## src/rtl/clk_en_meter_if.sv

```systemverilog
// Signal bundle between a clock-enable rate meter and its user: control in, results out.
interface clk_en_meter_if #(
    parameter int INPUT_WIDTH = 8,
    parameter int COUNT_WIDTH = 16
);
    logic                   en_i;
    logic                   start_i;
    logic                   cont_i;
    logic                   busy_o;
    logic                   valid_o;
    logic [COUNT_WIDTH-1:0] count_o;
    logic [INPUT_WIDTH-1:0] freq_o;
    logic                   overflow_o;
    logic                   stable_o;

    modport master (
        output en_i, start_i, cont_i,
        input  busy_o, valid_o, count_o, freq_o, overflow_o, stable_o
    );

    modport slave (
        input  en_i, start_i, cont_i,
        output busy_o, valid_o, count_o, freq_o, overflow_o, stable_o
    );
endinterface

```

## src/rtl/clk_en_meter.sv

```systemverilog
// Counts en_i pulses over a fixed gate window of INPUT_FREQ << SCALE_LOG2 cycles and
// reports the raw count plus the rate in the enable generator's frequency units.
module clk_en_meter #(
    parameter int INPUT_FREQ  = 125,
    parameter int INPUT_WIDTH = 8,
    parameter int SCALE_LOG2  = 4,
    parameter int COUNT_WIDTH = 16,
    parameter int TOL         = 1
) (
    input  logic           clk,
    input  logic           rst_i,
    clk_en_meter_if.slave  bus
);
    localparam int WINDOW    = INPUT_FREQ << SCALE_LOG2;
    localparam int WIN_WIDTH = (WINDOW > 1) ? $clog2(WINDOW) : 1;
    localparam logic [WIN_WIDTH-1:0]   WIN_LAST  = WIN_WIDTH'(WINDOW - 1);
    localparam logic [COUNT_WIDTH-1:0] COUNT_MAX = {COUNT_WIDTH{1'b1}};
    localparam logic [COUNT_WIDTH-1:0] TOL_C     = COUNT_WIDTH'(TOL);

    typedef enum logic [0:0] {
        IDLE    = 1'b0,
        MEASURE = 1'b1
    } state_t;

    function automatic logic [INPUT_WIDTH-1:0] scale_freq(input logic [COUNT_WIDTH-1:0] c);
        logic [COUNT_WIDTH-1:0] shifted;
        shifted = c >> SCALE_LOG2;
        if ((shifted >> INPUT_WIDTH) != {COUNT_WIDTH{1'b0}}) begin
            return {INPUT_WIDTH{1'b1}};
        end else begin
            return shifted[INPUT_WIDTH-1:0];
        end
    endfunction

    state_t                 state_r;
    logic                   busy_r;
    logic                   valid_r;
    logic [COUNT_WIDTH-1:0] count_r;
    logic [INPUT_WIDTH-1:0] freq_r;
    logic                   overflow_r;
    logic                   stable_r;
    logic [COUNT_WIDTH-1:0] pulse_r;
    logic                   sat_r;
    logic [WIN_WIDTH-1:0]   win_r;
    logic [COUNT_WIDTH-1:0] prev_r;
    logic                   prev_valid_r;

    logic [COUNT_WIDTH-1:0] pulse_next_s;
    logic                   sat_next_s;
    logic [COUNT_WIDTH-1:0] diff_s;
    logic                   stable_next_s;

    // Pulse count including the current sample, plus stability against the previous result.
    always_comb begin
        pulse_next_s = pulse_r;
        sat_next_s   = sat_r;
        if (bus.en_i) begin
            if (pulse_r == COUNT_MAX) begin
                sat_next_s = 1'b1;
            end else begin
                pulse_next_s = pulse_r + 1'b1;
            end
        end else begin
            pulse_next_s = pulse_r;
        end
        if (pulse_next_s >= prev_r) begin
            diff_s = pulse_next_s - prev_r;
        end else begin
            diff_s = prev_r - pulse_next_s;
        end
        stable_next_s = prev_valid_r && (diff_s <= TOL_C);
    end

    // Window sequencing and result registers.
    always_ff @(posedge clk) begin
        if (rst_i) begin
            state_r      <= IDLE;
            busy_r       <= 1'b0;
            valid_r      <= 1'b0;
            count_r      <= {COUNT_WIDTH{1'b0}};
            freq_r       <= {INPUT_WIDTH{1'b0}};
            overflow_r   <= 1'b0;
            stable_r     <= 1'b0;
            pulse_r      <= {COUNT_WIDTH{1'b0}};
            sat_r        <= 1'b0;
            win_r        <= {WIN_WIDTH{1'b0}};
            prev_r       <= {COUNT_WIDTH{1'b0}};
            prev_valid_r <= 1'b0;
        end else begin
            valid_r <= 1'b0;
            case (state_r)
                IDLE: begin
                    if (bus.start_i || bus.cont_i) begin
                        state_r      <= MEASURE;
                        busy_r       <= 1'b1;
                        pulse_r      <= {COUNT_WIDTH{1'b0}};
                        sat_r        <= 1'b0;
                        win_r        <= {WIN_WIDTH{1'b0}};
                        stable_r     <= 1'b0;
                        prev_valid_r <= 1'b0;
                    end
                end
                MEASURE: begin
                    if (win_r == WIN_LAST) begin
                        count_r      <= pulse_next_s;
                        freq_r       <= scale_freq(pulse_next_s);
                        overflow_r   <= sat_next_s;
                        valid_r      <= 1'b1;
                        stable_r     <= stable_next_s;
                        prev_r       <= pulse_next_s;
                        prev_valid_r <= 1'b1;
                        // Counters reload on the same edge so continuous mode loses no sample.
                        pulse_r      <= {COUNT_WIDTH{1'b0}};
                        sat_r        <= 1'b0;
                        win_r        <= {WIN_WIDTH{1'b0}};
                        if (!bus.cont_i) begin
                            state_r <= IDLE;
                            busy_r  <= 1'b0;
                        end
                    end else begin
                        pulse_r <= pulse_next_s;
                        sat_r   <= sat_next_s;
                        win_r   <= win_r + 1'b1;
                    end
                end
                default: begin
                    state_r <= IDLE;
                    busy_r  <= 1'b0;
                end
            endcase
        end
    end

    assign bus.busy_o     = busy_r;
    assign bus.valid_o    = valid_r;
    assign bus.count_o    = count_r;
    assign bus.freq_o     = freq_r;
    assign bus.overflow_o = overflow_r;
    assign bus.stable_o   = stable_r;
endmodule
```

## src/flat_wrapper.sv

```systemverilog
// flat-port wrapper written by rule: the top's interface ports become plain ports
module clk_en_meter_flat 
#(
    parameter int INPUT_FREQ  = 125,
    parameter int INPUT_WIDTH = 8,
    parameter int SCALE_LOG2  = 4,
    parameter int COUNT_WIDTH = 16,
    parameter int TOL         = 1
)
  (clk, rst_i, bus_en_i, bus_start_i, bus_cont_i, bus_busy_o, bus_valid_o, bus_count_o, bus_freq_o, bus_overflow_o, bus_stable_o);
  clk_en_meter_if #(.INPUT_WIDTH(INPUT_WIDTH), .COUNT_WIDTH(COUNT_WIDTH)) bus_i ();
  input  logic clk;
  input  logic rst_i;
  input wire logic [$bits(bus_i.en_i)-1:0] bus_en_i;
  input wire logic [$bits(bus_i.start_i)-1:0] bus_start_i;
  input wire logic [$bits(bus_i.cont_i)-1:0] bus_cont_i;
  output wire logic [$bits(bus_i.busy_o)-1:0] bus_busy_o;
  output wire logic [$bits(bus_i.valid_o)-1:0] bus_valid_o;
  output wire logic [$bits(bus_i.count_o)-1:0] bus_count_o;
  output wire logic [$bits(bus_i.freq_o)-1:0] bus_freq_o;
  output wire logic [$bits(bus_i.overflow_o)-1:0] bus_overflow_o;
  output wire logic [$bits(bus_i.stable_o)-1:0] bus_stable_o;
  assign bus_i.en_i = bus_en_i;
  assign bus_i.start_i = bus_start_i;
  assign bus_i.cont_i = bus_cont_i;
  assign bus_busy_o = bus_i.busy_o;
  assign bus_valid_o = bus_i.valid_o;
  assign bus_count_o = bus_i.count_o;
  assign bus_freq_o = bus_i.freq_o;
  assign bus_overflow_o = bus_i.overflow_o;
  assign bus_stable_o = bus_i.stable_o;
  clk_en_meter #(.INPUT_FREQ(INPUT_FREQ), .INPUT_WIDTH(INPUT_WIDTH), .SCALE_LOG2(SCALE_LOG2), .COUNT_WIDTH(COUNT_WIDTH), .TOL(TOL)) u_core (.clk(clk), .rst_i(rst_i), .bus(bus_i));
endmodule
```

## config.mk

```make
export PLATFORM = ihp-sg13g2
export DESIGN_NAME = clk_en_meter_flat
export DESIGN_NICKNAME = d
export VERILOG_FILES = /design/src/rtl/clk_en_meter_if.sv /design/src/rtl/clk_en_meter.sv /design/src/flat_wrapper.sv
export SDC_FILE = /design/constraint.sdc
export NUM_CORES = 1
export LEC_CHECK = 0
export BUFFER_PORTS_ARGS = -buffer_cell sg13g2_buf_2
export CAP_MARGIN = 20
export CORE_UTILIZATION = 45
export CTS_BUF_LIST = sg13g2_buf_4
export CTS_CLUSTER_DIAMETER = 80
export DETAILED_ROUTE_END_ITERATION = 7
export HOLD_SLACK_MARGIN = 0.06
export PLACE_DENSITY = 0.6
export REMOVE_ABC_BUFFERS = 1
export SLEW_MARGIN = 20
export SYNTH_ARGS = -nofsm -noshare
export SYNTH_HDL_FRONTEND = slang
export SYNTH_SLANG_ARGS = --single-unit
```

## constraint.sdc

```tcl
create_clock -name clk -period 6.95 [get_ports clk]
set_input_delay 0 -clock clk [delete_from_list [all_inputs] [get_ports clk]]
set_output_delay 0 -clock clk [all_outputs]
set_load 0.05 [all_outputs]
```

==> impl_metrics.tcl, run 1 <==
set metrics [dict create \
    die_h_um 184 \
    post_cts_resized 0 \
    hp-start "bus_en_i" \
    synth_cells 792 \
    rr_worst_depth 19 \
    insertedDiodeCount 0 \
    mostFrequentLayoutCells "nor2_1, o21ai_1, nand2_1" \
    cts_tree "built" \
    critPathLaunch "u_core.pulse_r[1]$_SDFFE_PP0P_" \
    required_ns 7.13 \
    cts.clk_slew.worst_paths_ns 0.06 \
    power.density_mw_per_mm2 62.6 \
    ys_ff_latch 58 \
    postLayoutCellArea_mm2 0.0107 \
    place_area_mm2 0.0104 \
    grt_pass1_vias 5862 \
    routabilityCongestion 0.520 \
    syn_area_mm2 0.0100 \
    finalPower_w 0.000670 \
    endpoint_kind "flop" \
    rows 39 \
    crit_top_cell "buf_1" \
    grt_usage 0.0956 \
    setup.worst_path.class "flop to flop" \
    setup_viol 0 \
    fillers 1395 \
    path_max_fanout 8 \
    synth_warnings 1 \
    cp_slowest_cell "nand3_1" \
    fanout_violations 1 \
    grt_pass1_wl_um 37600 \
    numPortBuffers 32 \
    overflow 0 \
    violations "fanout limit" \
    post-dp-hpwl_um 18700 \
    hold_class "input pin to flop" \
    crit_family "simple AND/OR/NAND/NOR gates" \
    clk_latency_ns 0.31 \
    final_common_cell "nor2_1" \
    core_area_mm2 0.0219 \
    cts_num_sinks 58 \
    htreeDepth 4 \
    fmax_mhz 280 \
    skew_ns 0.0186 \
    timing.critical_path.cells "nand3_1 > buf_1 > nor2_2 > nand2_1 > buf_1 > buf_1 > a21oi_1 > o21ai_1 > o21ai_1 > a21oi_1 > o21ai_1 > buf_1 > buf_1 > nor3_1 > a221oi_1 > nand4_1 > nor4_2 > nand3b_1 > o21ai_1" \
    final_nets 888 \
    io_pins 33 \
    antenna_found_initial 0 \
    start_util 0.457 \
    hold_violations 0 \
    tap_cells 0 \
    die_w_um 184 \
    arrival_ns 3.75 \
    power_leakage_nw 723 \
    vias 5898 \
    whs_ns 0.229 \
    setup_tns_ns 0 \
    relSlewSlack 0.695 \
    drt-wirelength-per-cell_um 26.3 \
    dieArea_mm2 0.0340 \
    drt-initial-drc-count 330 \
    start_kind "flop" \
    cp_num_cells 19 \
    outcome "finished, violations left" \
    rr_startpoint "u_core.pulse_r[1]$_SDFFE_PP0P_" \
    clockBufferDepth 2 \
    drv_slew 0 \
    max_stage_delay_ns 0.39 \
    seq_area_frac_synth 0.283 \
    drc_errors 0 \
    yosys.cell_types.count 35 \
    numCtsBuffers 17 \
    cts_setup_buffers 0 \
    ir_drop_mv 0.980 \
    grt_max_degree 17 \
    dr.pass1.iters 5 \
    syn_area_per_cell_um2 12.7 \
    hold-path-cell-count 6 \
    rsz0062_at_grt "no" \
    root_buffer "buf_4" \
    viasPerCell 6.65 \
    hold_buffers 4 \
    post-route-min-period_ns 3.57 \
    drive_gt1_frac 0.0631 \
    antenna_left 0 \
    synthToLayoutAreaGrowth_pct 6.68 \
    wl_um 23400 \
    maxCapViolCount 0 \
    post-route-period-util 0.514 \
    path_buf_inv 5 \
    worstMarginPinSlew_ns 0.764 \
]
synthesized netlist by cell type:
cell      number  area [um^2]
a221oi_1      26          377
or2_1         11         99.8
tiehi          1         7.26
buf_8          6          142
inv_1         42          229
xnor2_1       35          508
a21o_1        15          191
nor4_1        11          120
buf_16         2         90.7
nor2_2         1         10.9
nand3b_1       7         88.9
nor4_2         2         43.5
nand2b_1      14          127
nand3_1       31          281
and4_1        10          145
buf_4          3         43.5
buf_2         17          154
a21oi_1       58          526
xor2_1        19          276
nor2_1        91          660
nand2_1       67          486
mux2_2         1         20.0
o21ai_1       69          626
dfrbpq_1      58         2840
buf_1         51          370
or4_1          1         14.5
nor3_1        38          345
and3_1         8          102
nand4_1       23          250
or3_1          4         50.8
mux2_1        10          181
nor3_2         3         49.0
a22oi_1       29          315
nor2b_1        6         54.4
and2_1        22          200
sequential cells by signal, summed over array words and instances, names as in the netlist:
signal / flops
u_core.bus.busy_o: 1
u_core.state_r: 1
u_core.prev_valid_r: 1
u_core.bus.overflow_o: 1
u_core.bus.stable_o: 1
u_core.bus.freq_o: 8
u_core.bus.count_o: 16
u_core.bus.valid_o: 1
u_core.pulse_r: 16
u_core.win_r: 11
u_core.sat_r: 1
worst paths after layout:
| path | slack (ns) | endpoint |
|---|---|---|
| hold / removal | 0.23 | u_core.bus.count_o[1]$_SDFFE_PP0P_ |
| setup / recovery | 3.38 | u_core.bus.stable_o$_SDFFE_PP0P_ |
| hold reg to reg | 0.31 | u_core.bus.freq_o[1]$_SDFFE_PP0P_ |
| setup reg to reg | 3.38 | u_core.bus.stable_o$_SDFFE_PP0P_ |
worst min-delay path: stages:
cell     delay [ns]
buf_2          0.08
nand2_1        0.07
xor2_1         0.09
nand2_1        0.09
nor2_1         0.05
nor3_1         0.07
power breakdown:
part,internal [W],switching [W]
sequential,0.000452,0.00000146
clock,0.0000913,0.0000909
combinational,0.0000103,0.0000227
total,0.000554,0.000115
logic make-up (layout without fill, tap and decap cells):
group / Yosys count / count (layout) / share of synthesized area
other: 1 / 58 / 0.000724
buffers and inverters: 121 / 159 / 0.103
multiplexers: 11 / 11 / 0.0201
AO/OA/AOI/OAI: 197 / 197 / 0.203
AND/OR/NAND/NOR: 350 / 350 / 0.312
flip-flops: 58 / 58 / 0.283
XOR/XNOR: 54 / 54 / 0.0782
layout make-up:
class	count	area, um^2	area share
Inverter	42	229	0.0214
Sequential cell	58	2840	0.266
Timing Repair Buffer	94	777	0.0726
Clock inverter	6	32.7	0.00305
Multi-Input combinational cell	612	6150	0.575
Tie cell	58	421	0.0394
Clock buffer	17	247	0.0231
per-stage QoR:
step	cells	util	worst slack, ns
after floorplan	770	-	3.29
after global routing	887	0.488	3.12
final	887	0.488	3.38
after global placement	860	0.472	3.60
after CTS	887	0.488	3.51
after detailed placement	860	0.472	3.53
metal layers:
metal / wire length [um] / vias up / global-route usage / share of wire
Metal5: 64 / - / 0 / 0.0027
Metal4: 1330 / 6 / 0.00252 / 0.057
Metal3: 10600 / 218 / 0.154 / 0.45
Metal2: 11300 / 2739 / 0.235 / 0.49
Metal1: - / 2935 / - / -
Power figures use the tool's default switching activity.
==> run 2: changes to the inputs <==
Clock period 6.95 ns to 3.3 ns, I/O delays scaled along.
==> impl_metrics.tcl, run 2 (synthesized netlist as in run 1, its figures left out) <==
set metrics [dict create \
    maxCapViolCount 0 \
    place_area_mm2 0.0105 \
    fanout_violations 1 \
    viasPerCell 6.55 \
    ir_drop_mv 5.81 \
    wl_metal3_um 10900 \
    endpoint_kind "flop" \
    die_h_um 184 \
    drt-initial-drc-count 432 \
    p_clk_frac 0.270 \
    path_buf_inv 5 \
    antenna_left 0 \
    postLayoutCellArea_mm2 0.0110 \
    post-route-period-util 0.919 \
    worstMarginPinSlew_ns 0.408 \
    fmax_mhz 330 \
    grt_usage 0.0966 \
    vias 5994 \
    p_int_w 0.00117 \
    cts.clk_slew.worst_paths_ns 0.05 \
    mostFrequentLayoutCells "nor2_1, buf_1, o21ai_1, nand2_1" \
    numPortBuffers 32 \
    outcome "finished, violations left" \
    post-dp-hpwl_um 19000 \
    grt_pass1_wl_um 37600 \
    timing.critical_path.cells "nand3_1 > buf_1 > nor4_2 > buf_8 > mux2_2 > nor3_2 > nor3_2 > o21ai_1 > a221oi_1 > buf_2 > o21ai_1 > buf_2 > buf_1 > nor3_1 > a221oi_1 > nand4_1 > nor4_2 > nand3b_1 > o21ai_1" \
    hold-path-cell-count 6 \
    dieArea_mm2 0.0340 \
    rows 39 \
    die_w_um 184 \
    root_buffer "buf_4" \
    core_area_mm2 0.0219 \
    hold_class "input pin to flop" \
    start_util 0.457 \
    rsz0062_at_grt "no" \
    power_leakage_nw 714 \
    skew_ns 0.00798 \
    cts_tree "built" \
    final_util 0.499 \
    start_kind "flop" \
    dr_wl_metal4_um 1040 \
    tap_cells 0 \
    post-route-min-period_ns 3.03 \
    crit_family "simple AND/OR/NAND/NOR gates" \
    rr_startpoint "u_core.pulse_r[1]$_SDFFE_PP0P_" \
    setup.worst_path.class "flop to flop" \
    seqPwrFrac 0.679 \
    overflow 0 \
    whs_endpoint "u_core.bus.count_o[0]$_SDFFE_PP0P_" \
    clk_latency_ns 0.29 \
    p_comb_frac 0.051 \
    relSlewSlack 0.837 \
    setup_viol 0 \
    metal2_length_um 11900 \
    synthToLayoutAreaGrowth_pct 9.23 \
    drt-wirelength-per-cell_um 26.1 \
    grt_pass1_vias 5786 \
    arrival_ns 3.20 \
    drive_gt1_frac 0.0699 \
    grt_max_degree 17 \
    drc_errors 0 \
    reg2reg_setup_slack_ns 0.27 \
    required_ns 3.47 \
    dr.pass1.iters 5 \
    hp-start "bus_en_i" \
    final_nets 916 \
    timing.rr.end "u_core.bus.stable_o$_SDFFE_PP0P_" \
    insertedDiodeCount 0 \
    power.density_mw_per_mm2 129 \
    crit_top_cell "o21ai_1" \
    p_sw_frac 0.170 \
    max_stage_delay_ns 0.27 \
    whs_ns 0.222 \
    hold_violations 0 \
    numCtsBuffers 17 \
    rr_worst_depth 19 \
    drv_slew 0 \
    routabilityCongestion 0.518 \
    violations "fanout limit" \
    cp_slowest_cell "dfrbpq_1" \
    switchingPower_w 0.000239 \
    htreeDepth 4 \
    path_max_fanout 8 \
    clockBufferDepth 2 \
    cts_num_sinks 58 \
    io_pins 33 \
    antenna_found_initial 0 \
    wl_um 23900 \
    final_common_cell "nor2_1" \
]
-- run 2: cell types whose count changed in the layout (fill, tap and decap cells not counted), sizes merged --
cell / before / now
buf: 107 / 135
-- run 2: power groups by stage --
stage	clock (W)	combinational [W]	sequential [W]
after global routing	0.000430	0.0000802	0.000955
after CTS	0.000396	0.0000693	0.000956
after detailed placement	0	0.0000660	0.000968
after floorplan	0	0.0000392	0.000969
final	0.000381	0.0000713	0.000956
after global placement	0	0.0000658	0.000967
-- run 2: stage by stage --
stage	total power, W	setup TNS (ns)	cells	setup WS (ns)
floorplan	0.00101	-0.358	770	-0.358
global placement	0.00103	0	876	0.108
detailed placement	0.00103	0	876	0.0848
CTS	0.00142	0	903	0.0530
global route	0.00146	0	915	0.00323
finish	0.00141	0	915	0.268
-- run 2: worst max-delay path by stage --
stage	startpoint	end	slack, ns	cells after the start
6_report	u_core.pulse_r[1]$_SDFFE_PP0P_	u_core.bus.stable_o$_SDFFE_PP0P_	0.27	19
5_1_grt	u_core.pulse_r[6]$_SDFFE_PP0P_	u_core.bus.stable_o$_SDFFE_PP0P_	0.003	17
4_1_cts	u_core.pulse_r[8]$_SDFFE_PP0P_	u_core.bus.stable_o$_SDFFE_PP0P_	0.05	15
3_5_place_dp	u_core.pulse_r[8]$_SDFFE_PP0P_	u_core.bus.stable_o$_SDFFE_PP0P_	0.08	15
3_3_place_gp	u_core.pulse_r[8]$_SDFFE_PP0P_	u_core.bus.stable_o$_SDFFE_PP0P_	0.11	15
2_1_floorplan	u_core.pulse_r[7]$_SDFFE_PP0P_	u_core.bus.stable_o$_SDFFE_PP0P_	-0.36	14
-- run 2: repair_timing --
| item | CTS | global route |
|---|---|---|
| gates resized for setup | 0 | 5 |
| hold buffers | 4 | 0 |
| hold endpoints to repair | 19 | 0 |
| endpoints found under the setup margin | 0 | 1 |
| setup buffers | 0 | 12 |
-- run 2: layout make-up --
cell class                 instances  area (um^2)
clock buffer                      17          247
multi-input combinational        612         6170
timing repair buffer             122         1010
tie                               58          421
inverter                          42          229
fill                            1390        11000
clock inverter                     6         32.7
sequential                        58         2840
-- run 2: per-layer routing --
| metal | track usage | share of wire |
|---|---|---|
| Metal3 | 0.158 | 0.46 |
| Metal2 | 0.234 | 0.50 |
| Metal4 | 0.00146 | 0.043 |
| Metal5 | 0 | 0.0016 |
-- run 2: worst min-delay path, cell delays in order --
cell and delay [ns]:
buf_2 0.09, xor2_1 0.09, a21oi_1 0.15, nor2_1 0.07, a21oi_1 0.05, nor2_1 0.03
